==> src/rtl/l1_pkg.sv <==
// Shared sizes, FSM state encoding and line layout for the L1 controller and L2 interface.
package l1_pkg;

    localparam int unsigned L1_LINES      = 16;
    localparam int unsigned L1_INDEX_SIZE = 4;
    localparam int unsigned L1_TAG_SIZE   = 26;
    localparam int unsigned L1_WORD_SIZE  = 32;
    localparam int unsigned L2_WORD_SIZE  = L1_WORD_SIZE;
    // L2 request is held long enough to straddle both phases of the 2-cycle L2 pipeline
    localparam int unsigned L2_WINDOW     = 4;

    typedef enum logic [1:0] {
        ST_IDLE,
        ST_LOOKUP,
        ST_L2_REQ,
        ST_RESP
    } l1_state_e;

    typedef struct packed {
        logic                     valid;
        logic [L1_TAG_SIZE-1:0]   tag;
        logic [L1_WORD_SIZE-1:0]  data;
    } l1_line_t;

endpackage

==> src/rtl/l1_tag_data_array.sv <==
// Direct-mapped L1 storage: async read, sync single-port write, valid bits cleared on reset.
module l1_tag_data_array
    import l1_pkg::*;
#(
    parameter int unsigned LINES      = L1_LINES,
    parameter int unsigned INDEX_SIZE = L1_INDEX_SIZE
) (
    input  logic                  clk,
    input  logic                  rst,
    input  logic [INDEX_SIZE-1:0] idx,
    output l1_line_t              rd_line,
    input  logic                  wr_en,
    input  l1_line_t              wr_line
);

    logic [LINES-1:0]        valid_q;
    logic [L1_TAG_SIZE-1:0]  tag_q  [LINES];
    logic [L1_WORD_SIZE-1:0] data_q [LINES];

    always_ff @(posedge clk or posedge rst) begin
        if (rst) begin
            valid_q <= '0;
        end else if (wr_en) begin
            valid_q[idx] <= wr_line.valid;
        end
    end

    // Tag/data need no reset: they are only observed through a valid bit
    always_ff @(posedge clk) begin
        if (wr_en) begin
            tag_q[idx]  <= wr_line.tag;
            data_q[idx] <= wr_line.data;
        end
    end

    assign rd_line = {valid_q[idx], tag_q[idx], data_q[idx]};

endmodule

==> src/rtl/l1_ctrl.sv <==
// Direct-mapped, write-through, no-write-allocate L1 controller in front of a slow L2.
// Optional macro L1_STATS_EN adds saturating read hit/miss counters (hit_cnt, miss_cnt).
module l1_ctrl
    import l1_pkg::*;
#(
    parameter int unsigned LINES      = L1_LINES,
    parameter int unsigned INDEX_SIZE = L1_INDEX_SIZE,
    parameter int unsigned TAG_SIZE   = L1_TAG_SIZE,
    parameter int unsigned WORD_SIZE  = L1_WORD_SIZE
) (
    input  logic                 clk,
    input  logic                 rst,
    input  logic                 cpu_req,
    input  logic                 cpu_wr,
    input  logic [WORD_SIZE-1:0] cpu_addr,
    input  logic [WORD_SIZE-1:0] cpu_wdata,
    output logic                 cpu_ready,
    output logic                 cpu_rvalid,
    output logic [WORD_SIZE-1:0] cpu_rdata,
    output logic                 cpu_hit,
    output logic [WORD_SIZE-1:0] l2_addr,
    output logic [WORD_SIZE-1:0] l2_wdata,
    output logic                 l2_wr_en,
    input  logic [WORD_SIZE-1:0] l2_rdata,
    input  logic                 l2_hit
`ifdef L1_STATS_EN
    ,
    output logic [31:0]          hit_cnt,
    output logic [31:0]          miss_cnt
`endif
);

    l1_state_e              state;
    logic                   req_wr;
    logic [WORD_SIZE-1:0]   req_addr;
    logic [WORD_SIZE-1:0]   req_wdata;
    logic [1:0]             win_cnt;
    logic                   l2_hit_q;
    logic [L2_WORD_SIZE-1:0] l2_rdata_q;

    logic [INDEX_SIZE-1:0]  req_idx_c;
    logic [TAG_SIZE-1:0]    req_tag_c;
    l1_line_t               rd_line_c;
    l1_line_t               wr_line_c;
    logic                   wr_en_c;
    logic                   l1_hit_c;
    logic                   win_last_c;
    logic                   l2_hit_now_c;
    logic [WORD_SIZE-1:0]   l2_data_now_c;

    assign req_idx_c  = req_addr[INDEX_SIZE+1:2];
    assign req_tag_c  = req_addr[WORD_SIZE-1 -: TAG_SIZE];
    assign l1_hit_c   = rd_line_c.valid && (rd_line_c.tag == req_tag_c);
    assign win_last_c = (win_cnt == 2'(L2_WINDOW - 1));

    // Include the current window cycle so an ack on the last cycle still counts
    assign l2_hit_now_c  = l2_hit_q | l2_hit;
    assign l2_data_now_c = l2_hit ? l2_rdata : l2_rdata_q;

    // Array write: data update on write hit in LOOKUP, line fill on L2 read hit
    always_comb begin
        wr_en_c   = 1'b0;
        wr_line_c = '{valid: 1'b1, tag: req_tag_c, data: l2_data_now_c};
        if (state == ST_LOOKUP && req_wr && l1_hit_c) begin
            wr_en_c        = 1'b1;
            wr_line_c.data = req_wdata;
        end else if (state == ST_L2_REQ && win_last_c && !req_wr && l2_hit_now_c) begin
            wr_en_c = 1'b1;
        end
    end

    l1_tag_data_array #(
        .LINES      (LINES),
        .INDEX_SIZE (INDEX_SIZE)
    ) u_array (
        .clk     (clk),
        .rst     (rst),
        .idx     (req_idx_c),
        .rd_line (rd_line_c),
        .wr_en   (wr_en_c),
        .wr_line (wr_line_c)
    );

    always_ff @(posedge clk or posedge rst) begin
        if (rst) begin
            state      <= ST_IDLE;
            req_wr     <= 1'b0;
            req_addr   <= '0;
            req_wdata  <= '0;
            win_cnt    <= '0;
            l2_hit_q   <= 1'b0;
            l2_rdata_q <= '0;
            cpu_ready  <= 1'b1;
            cpu_rvalid <= 1'b0;
            cpu_rdata  <= '0;
            cpu_hit    <= 1'b0;
            l2_addr    <= '0;
            l2_wdata   <= '0;
            l2_wr_en   <= 1'b0;
        end else begin
            cpu_rvalid <= 1'b0;
            case (state)
                ST_IDLE: begin
                    if (cpu_req) begin
                        req_wr    <= cpu_wr;
                        req_addr  <= cpu_addr;
                        req_wdata <= cpu_wdata;
                        cpu_ready <= 1'b0;
                        state     <= ST_LOOKUP;
                    end
                end
                ST_LOOKUP: begin
                    if (!req_wr && l1_hit_c) begin
                        cpu_rvalid <= 1'b1;
                        cpu_rdata  <= rd_line_c.data;
                        cpu_hit    <= 1'b1;
                        state      <= ST_RESP;
                    end else begin
                        win_cnt    <= '0;
                        l2_hit_q   <= 1'b0;
                        l2_rdata_q <= '0;
                        l2_addr    <= req_addr;
                        l2_wr_en   <= req_wr;
                        l2_wdata   <= req_wr ? req_wdata : '0;
                        state      <= ST_L2_REQ;
                    end
                end
                ST_L2_REQ: begin
                    if (l2_hit) begin
                        l2_hit_q   <= 1'b1;
                        l2_rdata_q <= l2_rdata;
                    end
                    if (win_last_c) begin
                        l2_addr    <= '0;
                        l2_wdata   <= '0;
                        l2_wr_en   <= 1'b0;
                        cpu_rvalid <= 1'b1;
                        cpu_hit    <= l2_hit_now_c;
                        if (req_wr) begin
                            cpu_rdata <= req_wdata;
                        end else begin
                            cpu_rdata <= l2_hit_now_c ? l2_data_now_c : '0;
                        end
                        state <= ST_RESP;
                    end else begin
                        win_cnt <= win_cnt + 2'd1;
                    end
                end
                ST_RESP: begin
                    cpu_ready <= 1'b1;
                    state     <= ST_IDLE;
                end
                default: begin
                    cpu_ready <= 1'b1;
                    state     <= ST_IDLE;
                end
            endcase
        end
    end

`ifdef L1_STATS_EN
    // Read-only lookup statistics, saturating at all-ones
    always_ff @(posedge clk or posedge rst) begin
        if (rst) begin
            hit_cnt  <= '0;
            miss_cnt <= '0;
        end else if (state == ST_LOOKUP && !req_wr) begin
            if (l1_hit_c && hit_cnt != '1) begin
                hit_cnt <= hit_cnt + 32'd1;
            end
            if (!l1_hit_c && miss_cnt != '1) begin
                miss_cnt <= miss_cnt + 32'd1;
            end
        end
    end
`else
    // Statistics counters are not built in this configuration.
`endif

endmodule

==> config.mk <==
export PLATFORM = asap7
export DESIGN_NAME = l1_ctrl
export DESIGN_NICKNAME = d
export VERILOG_FILES = /design/src/rtl/l1_pkg.sv /design/src/rtl/l1_tag_data_array.sv /design/src/rtl/l1_ctrl.sv
export SDC_FILE = /design/constraint.sdc
export NUM_CORES = 1
export LEC_CHECK = 0
export ABC_AREA = 1
export ABC_CLOCK_PERIOD_IN_PS = 1024
export BUFFER_PORTS_ARGS = -buffer_cell BUFx4_ASAP7_75t_R
export CAP_MARGIN = 20
export CELL_PAD_IN_SITES_DETAIL_PLACEMENT = 1
export CELL_PAD_IN_SITES_GLOBAL_PLACEMENT = 2
export CORE_MARGIN = 2.5
export CORE_UTILIZATION = 44
export CORNER = TC
export CTS_BUF_LIST = BUFx8_ASAP7_75t_R
export DETAILED_ROUTE_END_ITERATION = 12
export GPL_ROUTABILITY_DRIVEN = 0
export PLACE_DENSITY_LB_ADDON = 0.1
export SLEW_MARGIN = 20
export SYNTH_ARGS = -nofsm -noshare
export SYNTH_HDL_FRONTEND = slang
export SYNTH_HIERARCHICAL = 1
export SYNTH_MINIMUM_KEEP_SIZE = 0
export SYNTH_SLANG_ARGS = --single-unit
==> constraint.sdc <==
# times in ps, capacitances in fF
create_clock -name clk -period 1024 [get_ports clk]
set_clock_uncertainty 15 [all_clocks]
set_input_delay 204.8 -clock clk [delete_from_list [all_inputs] [get_ports clk]]
set_output_delay 204.8 -clock clk [all_outputs]
set_load 0.5 [all_outputs]
Yosys cells after proc, flatten, opt, wreduce, memory -nomap -nowiden

Memory sizes are Yosys's and may differ from the RTL's.
Index checks and enable logic that the tools add are counted.

Word-level logic and storage cells: 97
Output and inout bits: 100
Memories kept: 2
Register bits after elaboration: 218
Memory bits (writable): 928

Memories:

| name           | depth | width | rd ports | clocked after Yosys merged registers in | wr ports | RTL line                | source |
|---|---|---|---|---|---|---|---|
| u_array.data_q | 16    | 32    | 1        | 0                                       | 1        | l1_tag_data_array.sv:18 | `logic [L1_WORD_SIZE-1:0] data_q [LINES];` |
| u_array.tag_q  | 16    | 26    | 1        | 0                                       | 1        | l1_tag_data_array.sv:17 | `logic [L1_TAG_SIZE-1:0] tag_q [LINES];` |

Reductions and logical operators: 20
Equality and inequality tests: 11
Add/sub/neg operators: 1
Bitwise gates (word level): 2
Mux-type cells: 44
Magnitude comparators: 2

Operator list:

| kind                                                                         | number |
|---|---|
| 32-bit two-way mux                                                           | 11 |
| 32-bit case mux with 2 select lines                                          | 4 |
| 26-bit equality test                                                         | 1 |
| 1-bit two-way mux                                                            | 16 |
| 16-bit OR                                                                    | 1 |
| 3-bit AND reduction                                                          | 4 |
| 2-bit != test, second input constant                                         | 5 |
| 1-bit case mux with 2 select lines                                           | 5 |
| 1-bit logical AND                                                            | 8 |
| 2-bit two-way mux                                                            | 4 |
| 2-bit case mux with 4 select lines                                           | 1 |
| 2-bit AND reduction                                                          | 4 |
| 2-bit equality test, second input constant                                   | 3 |
| 4-bit by 5-bit less-than comparator with 1-bit output, second input constant | 1 |
| 1-bit binary-select mux with 4-bit select                                    | 1 |
| 1-bit demux with 4-bit select                                                | 1 |
| 4-bit by 1-bit >= comparator with 1-bit output, second input constant        | 1 |
| 2-bit case mux with 2 select lines                                           | 1 |
| 2-bit nonzero test                                                           | 2 |
| 2-bit by 1-bit adder with 2-bit output, second input constant                | 1 |
| 2-bit by 1-bit equality test with 1-bit output, second input constant        | 1 |
| 2-bit logical NOT                                                            | 1 |
| 2-bit by 1-bit != test with 1-bit output, second input constant              | 1 |
| 1-bit logical NOT                                                            | 1 |
| 1-bit OR                                                                     | 1 |

Depth between registers and ports, before layout

Gate-level depths: netlist of the first run.

Depth in word-level cells: 8
Mapped depth: 27
Mapped depth without buffers: 20

Hierarchy

Netlist of the first run, hierarchy kept.

By module, submodules not included:

| module            | area an instance (sq um) | times used | seq. area each (sq um) | cells each |
|---|---|---|---|---|
| l1_tag_data_array | 693.979                  | 1          | 276.670                | 5192 |
| l1_ctrl           | 178.867                  | 1          | 76.574                 | 1301 |

Worst setup path after synthesis of the first run

Ideal clock, no wire load.

Kind: register to register
Start: register req_addr[2]
End: register u_array.valid_q[4]
Arrival time: 605.5 ps
Setup slack: 375.9 ps
Stages on the path, launching flop included: 28
Path through: DFFASRHQNx1 -> INVx1 -> BUFx6f -> INVx3 -> BUFx3 -> BUFx3 -> BUFx3 -> NOR2x1 -> OAI21x1 -> AOI21x1 -> NOR2x1 -> NAND2x1 -> NAND2x1 -> INVx1 -> NOR2x1 -> NAND2x1 -> NOR2x1 -> NAND2x1 -> NOR2x2 -> BUFx2 -> AO21x1 -> INVx1 -> OR3x1 -> BUFx3 -> NOR2x2 -> BUFx3 -> BUFx3 -> OAI21x1

RTL lines:

| what                          | RTL line                | source |
|---|---|---|
| start, declared               | l1_ctrl.sv:35           | `logic [WORD_SIZE-1:0] req_addr;` |
| start signal, assigned        | l1_ctrl.sv:106          | `req_addr <= cpu_addr;` |
| end signal, assigned by index | l1_tag_data_array.sv:24 | `valid_q[idx] <= wr_line.valid;` |
| end, declared                 | l1_tag_data_array.sv:16 | `logic [LINES-1:0] valid_q;` |

==> impl_metrics.ini, run 1 <==
[grt]
grt_max_degree = 85
grtUsagem4 = 0.02010
track_usage = 0.1037
use_m2 = 0.2703
busiest_layer = M2
grt_pass1_wl_mm = 31.48
overflow = 0
grt_pass1_vias = 51090
grtUsagem3 = 0.1981

[routing]
drtIter0Drc = 609
detail_route.wl_per_cell_um = 2.974
vias = 55640
drtPass1Iterations = 4
wirelength_mm = 21.36
viasPerCell = 7.746
drc = 0
antenna_left = 0

[placement]
dp.cells = 6892
post-dp-hpwl_mm = 14.37
io_buffers = 200

[worst_setup_path]
r2r-end = u_array/data_q[1][17]
startpoint_type = flip-flop
r2r_start = req_addr[2]
end_kind = flip-flop
path_class = reg2reg
r2r_cells = 22
cp_data_arrival_time_ps = 1068
r2r_slack_ps = 39
crit_required_ps = 1107
cp_max_fo = 79

[timing]
period_share = 0.9621
finalSetupViolations = 0
min_period_ps = 985.1
max_freq_mhz = 1015
maxSlewHeadroom = 0.1086
rsz0062_at_grt = no
timing.hold.ws_ps = 38.24
worstMarginPinSlew_ps = 285.3
finalHoldViolations = 0
setup_tns_ps = 0
maxSlewViolCount = 0

[synthesis]
synth_area_um2 = 872.8
synth.most_common_cell = OAI21x1
ys_top_cells_by_area = DFFHQNx1, OAI21x1, NOR2x1
synth_fa_ha_area_frac = 0
yosys.cell_types.count = 32
synth-async-reset-ratio = 0.1902
synthCells = 6493
yosys_warnings = 33
synth_comb_area_leader = compound AO/OA/AOI/OAI gates
synth-simple-area-share = 0.2629
synth_xor_area_frac = 0.002205
avgSynthCellArea_um2 = 0.1344
ys.flop_type = DFFHQNx1
synth-seq-cells = 1146
synth_top_area_frac = 0.3100
ys_top_cells_by_count = OAI21x1, NOR2x1, NAND2x1, DFFHQNx1, BUFx2
synth_compound_area_frac = 0.2655
synth_largest_area_cell = DFFHQNx1
yosysSeqAreaShare = 0.4047

[final_layout]
area_delta_synth_final_pct = 6.139
instances_no_fill = 7183
drive_gt1_frac = 0.1112
nets = 6751
n_antenna_cell = 0

[power]
p_leak_nw = 781.6
power_density_nw_per_um2 = 7369
power_mw = 6.826
ir_drop_uv = 2839

[clock_tree]
clockBufferDepth = 3
h-tree-depth = 4
cts.clk_slew.worst_paths_ps = 15
cts_buffers = 149
clkLatencyLatePin_ps = 111
root_buffer = BUFx8
cts_sinks = 1146
cts_setup_buffers = 0
cts_tree = built
holdBufCountCts = 0
cts_resized = 0

[run_status]
status = complete, no violations

[min_path]
holdCritStartpoint = u_array/tag_q[10][9]
whs_endpoint = u_array/tag_q[10][9]
hold_path.class = reg2reg
holdPathStages = 1

[flow_run]
max_cap_violations = 0

[floorplan]
die-area_um2 = 2454
die_height_um = 49.54
ioPinCount = 201
dieWidth_um = 49.54
rows = 164
initial_core_util = 0.4430
core_area_um2 = 1970
-- kinds of logic after synthesis --
logic type	Yosys count
xor+xnor	12
other cells	2
compound gates	2002
simple gates	2554
buf+inv	777
flops	1146
-- cell type report --
class                   count  area (um2)
tie cells                 219       9.579
flip-flops and latches   1146       353.2
well taps                 411       11.98
fillers                 12380        1044
clock buffers             191       33.42
clock inverters            82       4.272
inverters                 194       8.952
repair buffers            372       41.87
multi-input cells        4568       463.1
-- how the worst max path moves through the flow --
| stage | start | end | slack (ps) | cells past startpoint |
|---|---|---|---|---|
| floorplan | rst | cpu_ready | 37 | 1 |
| global placement | req_addr[2] | u_array/data_q[1][11] | 99 | 22 |
| detailed placement | req_addr[2] | u_array/data_q[1][17] | 117 | 22 |
| CTS | req_addr[2] | u_array/data_q[1][9] | 107 | 22 |
| global route | req_addr[2] | u_array/data_q[1][18] | 23 | 22 |
| finish | req_addr[2] | u_array/data_q[1][17] | 39 | 22 |
-- critical path: stages, from the launching register on --
cell and delay (ps):
DFFASRHQNx1 73, INVx4 59, INVx11 59, BUFx3 70, NOR2x1 17, OAI21x1 13
AOI21x1 20, NOR2x1 21, NAND2x1 38, NAND2x1 24, INVx1 16, NOR2x1 13
NAND2x1 14, NOR2x1 14, NAND2x1 18, NOR2x2 25, AO21x1 31, INVx1 19
OR3x1 52, NOR2x2 85, BUFx10 63, NAND2x1 46, OAI21x1 17
-- state kept, by name (all words and copies together) (netlist names) --
signal,flops
u_array/data_q,512
u_array/tag_q,416
cpu_rdata,32
l2_addr,32
l2_rdata_q,32
l2_wdata,32
req_addr,32
req_wdata,32
u_array/valid_q,16
state,2
win_cnt,2
cpu_hit,1
cpu_ready,1
cpu_rvalid,1
l2_hit_q,1
l2_wr_en,1
req_wr,1
-- report_power, final --
group          internal, mW  switching, mW
Clock                 0.644          0.507
Sequential             2.06          0.361
Combinational          1.14           2.11
Total                  3.84           2.98
-- per-stage QoR --
step                      setup WS (ps)  cell area, um2  utilization
after global placement            99.50           884.6       0.4490
after detailed placement          117.4           885.2       0.4493
after CTS                         106.6           922.9       0.4684
after global routing              23.08           926.4       0.4702
final                             38.85           926.4       0.4702
after floorplan                   37.04           882.3            -
-- cells in the final DEF, fill, tap and decap left out, types with 7 or more instances in the layout --
master       netlist  final
OAI21x1         1556   1556
NOR2x1          1238   1238
NAND2x1         1169   1169
DFFHQNx1         928    928
AOI21x1          241    241
INVx1            190    237
TIEHIx1            2    219
DFFASRHQNx1      218    218
BUFx4              6    200
BUFx8              0    191
AO21x1            99     99
BUFx3             69     95
NAND2x2           80     80
BUFx6f            21     58
OAI22x1           37     37
OR3x1             36     36
OA21x2            34     34
AO22x1            32     32
INVx2              3     19
NOR2x2            17     17
BUFx10             0     14
XOR2x2            11     11
INVx3              1     11
AND2x2             7      7
INVx4              0      7
-- per-layer routing --
metal / up-vias / routed length (um)
M1: 21030 / -
M2: 32600 / 9908
M3: 1689 / 9774
M4: 320 / 1264
M5: 0 / 414
M6: 0 / 0
M7: - / 0
Power figures use the tool's default switching activity.
==> run 2, diff against run 1 <==
--- a/config.mk
+++ b/config.mk
@@ -12,7 +12,7 @@
 export CELL_PAD_IN_SITES_DETAIL_PLACEMENT = 1
 export CELL_PAD_IN_SITES_GLOBAL_PLACEMENT = 2
 export CORE_MARGIN = 2.5
-export CORE_UTILIZATION = 44
+export CORE_UTILIZATION = 43
 export CORNER = TC
 export CTS_BUF_LIST = BUFx8_ASAP7_75t_R
 export DETAILED_ROUTE_END_ITERATION = 12
@@ -21,6 +21,4 @@
 export SLEW_MARGIN = 20
 export SYNTH_ARGS = -nofsm -noshare
 export SYNTH_HDL_FRONTEND = slang
-export SYNTH_HIERARCHICAL = 1
-export SYNTH_MINIMUM_KEEP_SIZE = 0
 export SYNTH_SLANG_ARGS = --single-unit
==> impl_metrics.ini, run 2 <==
[clock_tree]
cts_tree = built
cts_sinks = 1146
holdBufCountCts = 0
root_buffer = BUFx8
cts.clk_slew.worst_paths_ps = 16
cts_buffers = 151
clkLatencyLatePin_ps = 115
cts_setup_buffers = 0
cts_resized = 0
h-tree-depth = 4
clockBufferDepth = 3

[final_layout]
drive_gt1_frac = 0.1002
instances_no_fill = 7758
nets = 7326
final_cell_mix = OAI21x1, INVx1, DFFHQNx1, NOR2x1, NAND2x1
area_delta_synth_final_pct = 5.164
nFillCells = 13530
utilization = 0.4559
finalInstanceArea_um2 = 966.1
mostFrequentLayoutCell = OAI21x1
n_antenna_cell = 0
regMostFlops = u_array.data_q
top_regs = u_array.data_q (512), u_array.tag_q (416)
largest_reg_flops = 512

[placement]
dp.cells = 7487
post-place-ws_ps = 181.8
post-dp-hpwl_mm = 16.57
io_buffers = 200
placed_cell_area_um2 = 926.5

[power]
p_sw_mw = 2.647
clockPowerShare = 0.189
power_mw = 5.946
p_comb_frac = 0.450
p_sw_frac = 0.4452
p_leak_nw = 864.7
ir_drop_uv = 2411
intPower_mw = 3.298
seqPwrFrac = 0.361
power_density_nw_per_um2 = 6154

[worst_setup_path]
end_kind = flip-flop
path_buf_inv = 9
crit_required_ps = 1101
r2r_start = req_addr[2]
cp_top_family = buffers and inverters
r2r_cells = 22
startpoint_type = flip-flop
crit_path_cell_trace = BUFx6f, INVx11, BUFx24, BUFx6f, NAND2x1, AOI21x1, OAI21x1, NAND2x1, INVx1, NAND3x1, INVx1, NOR2x1, NAND2x1, NOR2x1, NAND2x1, NOR2x2, AOI21x1, BUFx6f, BUFx24, BUFx24, OAI21x1, OAI21x1
r2r-end = u_array.tag_q[13][3]
cp-startpoint = req_addr[2]
r2r_slack_ps = 86
critical-path-max-stage-delay_ps = 64
cp_max_fo = 79
cp_data_arrival_time_ps = 1016
slowest_stage = BUFx6f
path_common_cell = NAND2x1
path_class = reg2reg

[min_path]
holdCritStartpoint = u_array.valid_q[12]
whs_endpoint = u_array.valid_q[12]
hold_path.class = reg2reg
holdPathStages = 1

[timing]
worst_slack_ps = 85.83
max_freq_mhz = 1066
timing.hold.ws_ps = 40.15
setup_tns_ps = 0
period_share = 0.9162
min_period_ps = 938.2
maxSlewHeadroom = 0.1098
maxSlewViolCount = 0
rsz0062_at_grt = no
worstMarginPinSlew_ps = 284.9
finalHoldViolations = 0
finalSetupViolations = 0

[floorplan]
core_area_um2 = 2119
die_height_um = 51.22
ioPinCount = 201
die-area_um2 = 2624
rows = 170
initial_core_util = 0.4335
dieWidth_um = 51.22

[flow_run]
max_cap_violations = 0

[grt]
grt_pass1_vias = 57590
grt_pass1_wl_mm = 39.14
grt_max_degree = 133
track_usage = 0.1248
overflow = 0

[synthesis]
yosys_warnings = 1
ys_top_cells_by_count = OAI21x1, INVx1, DFFHQNx1, NOR2x1, BUFx2
synth_top_area_frac = 0.2946
yosys.cell_types.count = 37
ys_top_cells_by_area = DFFHQNx1, OAI21x1, DFFASRHQNx1
synth-seq-cells = 1146
synth_largest_area_cell = DFFHQNx1
synth.most_common_cell = OAI21x1
synthCells = 7117
synth-async-reset-ratio = 0.1902
avgSynthCellArea_um2 = 0.1291
synth_area_um2 = 918.7
ys.flop_type = DFFHQNx1
yosysSeqAreaShare = 0.3845

[routing]
vias = 66410
antenna_left = 0
wl_m3_mm = 12.49
detail_route.wl_per_cell_um = 3.593
wirelength_mm = 27.88
m2Wirelength_mm = 12.17
drtPass1Iterations = 4
viasPerCell = 8.560
drc = 0
dr_wl_m4_mm = 2.831
drtIter0Drc = 891

[run_status]
status = complete, no violations
[run 2: metal layers]
metal,vias up,part of all wire,track usage
M3,3413,0.45,0.2347
M5,6,0.014,0.01472
M7,-,0,0
M1,23180,-,-
M2,39460,0.44,0.3211
M6,0,0.00025,0.0001404
M4,351,0.10,0.03866
[run 2: how the worst max path moves through the flow]
| stage | cells after the start | endpoint |
|---|---|---|
| after floorplan | 1 | cpu_ready |
| after global placement | 19 | u_array.data_q[8][12] |
| after detailed placement | 20 | u_array.data_q[9][12] |
| after CTS | 20 | u_array.data_q[10][12] |
| after global routing | 22 | u_array.tag_q[1][13] |
| final | 22 | u_array.tag_q[13][3] |
[run 2: area by class of cell]
| cell class | count | area [um2] | share of cell area |
|---|---|---|---|
| inverters | 1223 | 54.44 | 0.05635 |
| clock buffers | 179 | 31.32 | 0.03242 |
| flip-flops and latches | 1146 | 353.2 | 0.3656 |
| multi-input cells | 4120 | 457.7 | 0.4738 |
| repair buffers | 365 | 42.89 | 0.04440 |
| clock inverters | 81 | 4.549 | 0.004709 |
| well taps | 426 | 12.42 | 0.01286 |
| tie cells | 218 | 9.535 | 0.009870 |
[run 2: cell families after synthesis]
kind of cell           share of synthesized area
AO/OA/AOI/OAI                             0.3918
AND/OR/NAND/NOR                           0.1032
other                                 0.00004761
XOR/XNOR                                0.003142
flip-flops                                0.3845
buffers and inverters                     0.1172
[run 2: power groups by stage]
stage                     clock [mW]  sequential [mW]  combinational (mW)
final                           1.12             2.15                2.67
after detailed placement           0             2.19                2.65
after global placement             0             2.19                2.62
after floorplan                    0             2.15                2.24
after CTS                       1.13             2.15                2.65
after global routing            1.18             2.17                2.80
==> run 3, diff against run 2 <==
--- a/config.mk
+++ b/config.mk
@@ -7,15 +7,15 @@
 export LEC_CHECK = 0
 export ABC_AREA = 1
 export ABC_CLOCK_PERIOD_IN_PS = 1024
-export BUFFER_PORTS_ARGS = -buffer_cell BUFx4_ASAP7_75t_R
 export CAP_MARGIN = 20
 export CELL_PAD_IN_SITES_DETAIL_PLACEMENT = 1
 export CELL_PAD_IN_SITES_GLOBAL_PLACEMENT = 2
 export CORE_MARGIN = 2.5
-export CORE_UTILIZATION = 43
+export CORE_UTILIZATION = 44
 export CORNER = TC
 export CTS_BUF_LIST = BUFx8_ASAP7_75t_R
 export DETAILED_ROUTE_END_ITERATION = 12
+export DONT_BUFFER_PORTS = 1
 export GPL_ROUTABILITY_DRIVEN = 0
 export PLACE_DENSITY_LB_ADDON = 0.1
 export SLEW_MARGIN = 20
==> impl_metrics.ini, run 3 (synthesis results as in run 2) <==
[floorplan]
core_area_um2 = 2070
initial_core_util = 0.4439
rows = 168
dieWidth_um = 50.69
die-area_um2 = 2570
ioPinCount = 201
die_height_um = 50.69

[worst_setup_path]
startpoint_type = flip-flop
cp_top_family = buffers and inverters
path_class = reg2reg
critical-path-max-stage-delay_ps = 96
slowest_stage = DFFASRHQNx1
crit_required_ps = 1100
path_buf_inv = 4
cp_data_arrival_time_ps = 919
cp_max_fo = 77
r2r_cells = 17
end_kind = flip-flop
crit_cells = 17
crit_path_cell_trace = INVx11, BUFx10, NOR2x1, OAI21x1, AOI21x1, NOR2x1, NAND2x1, XOR2x2, NAND2x1, NOR2x1, NAND3x1, NOR2x2, AOI21x1, BUFx6f, BUFx10, OAI21x1, OAI21x1

[final_layout]
instances_no_fill = 7555
nets = 7124
n_antenna_cell = 0
regMostFlops = u_array.data_q
final_cell_mix = OAI21x1, INVx1, DFFHQNx1, NOR2x1, NAND2x1
mostFrequentLayoutCell = OAI21x1
top_regs = u_array.data_q (512), u_array.tag_q (416)
largest_reg_flops = 512
drive_gt1_frac = 0.07555
area_delta_synth_final_pct = 2.838

[power]
ir_drop_uv = 2893
seqPwrFrac = 0.367
clockPowerShare = 0.193
p_sw_mw = 2.607
p_comb_frac = 0.441
power_density_nw_per_um2 = 6186
p_leak_nw = 830.9
intPower_mw = 3.237
p_sw_frac = 0.4460

[clock_tree]
holdBufCountCts = 0
root_buffer = BUFx8
clockBufferDepth = 3
cts_buffers = 148
h-tree-depth = 4
cts_tree = built
cts_sinks = 1146
cts_resized = 0
cts.clk_slew.worst_paths_ps = 16
clkLatencyLatePin_ps = 114
cts_setup_buffers = 0

[flow_run]
max_cap_violations = 0

[timing]
finalSetupViolations = 0
max_freq_mhz = 1186
min_period_ps = 843.1
maxSlewViolCount = 0
worstMarginPinSlew_ps = 314.7
rsz0062_at_grt = no
maxSlewHeadroom = 0.01654
setup_tns_ps = 0
finalHoldViolations = 0
period_share = 0.8234

[routing]
dr_wl_m4_mm = 2.698
top_layer_used = M5
vias = 65210
drc = 0
wirelength_mm = 27.33
antenna_left = 0
drtPass1Iterations = 5
detail_route.wl_per_cell_um = 3.617
m2Wirelength_mm = 11.85
viasPerCell = 8.632
drtIter0Drc = 952
wl_m3_mm = 12.42

[min_path]
hold_path.class = reg2reg
holdPathStages = 1

[grt]
track_usage = 0.1250
grt_pass1_wl_mm = 38.42
grt_pass1_vias = 56520
overflow = 0
grt_max_degree = 133

[placement]
dp.cells = 7282
post-dp-hpwl_mm = 16.02
io_buffers = 0

[run_status]
status = complete, no violations
[run 3: cell count changes in the layout (fill, tap and decap cells not counted), sizes merged]
cell	previous run	this run
BUF	544	350
INV	1303	1300
CKINVDC	1	0
[run 3: metal layers]
layer  up-vias  global-route usage
M1       22780                   -
M2       38800              0.3227
M3        3330              0.2383
M4         304             0.03324
M5           0             0.01462
M6           0                   0
M7           -                   0
[run 3: worst paths after layout]
| check | to | start | slack, ps |
|---|---|---|---|
| max | u_array.data_q[12][0] | req_addr[2] | 181 |
| min | u_array.valid_q[0] | u_array.valid_q[0] | 40 |
| max in group asynchronous | cpu_ready | rst | 667 |
| min reg2reg | u_array.valid_q[0] | u_array.valid_q[0] | 40 |
| min in group asynchronous | l2_addr[17] | rst | 68 |
| max reg2reg | u_array.data_q[12][0] | req_addr[2] | 181 |
[run 3: per-stage QoR]
step,util,total power [mW],hold WS (ps),area (um2),setup slack (ps)
final,0.4564,5.844,40.13,944.7,180.9
after global routing,0.4564,6.046,42.22,944.7,166.9
after CTS,0.4545,5.834,40.06,940.7,213.4
after detailed placement,0.4371,4.738,40.53,904.7,226.6
after global placement,0.4371,4.713,40.37,904.7,228.1
after floorplan,-,4.388,38.72,928.2,388.9
[run 3: cell type report]
class                   instances  area, um2
multi-input cells            4120      457.7
fillers                     13120       1125
inverters                    1223      54.44
tie cells                     218      9.535
well taps                     421      12.28
repair buffers                166      21.52
flip-flops and latches       1146      353.2
clock inverters                77      3.820
clock buffers                 184      32.19
[run 3: power by group through the flow]
stage,logic (mW),registers (mW),clock network [mW]
after floorplan,2.24,2.15,0
after CTS,2.55,2.14,1.14
after detailed placement,2.55,2.19,0
after global placement,2.53,2.18,0
after global routing,2.70,2.16,1.18
final,2.58,2.14,1.13
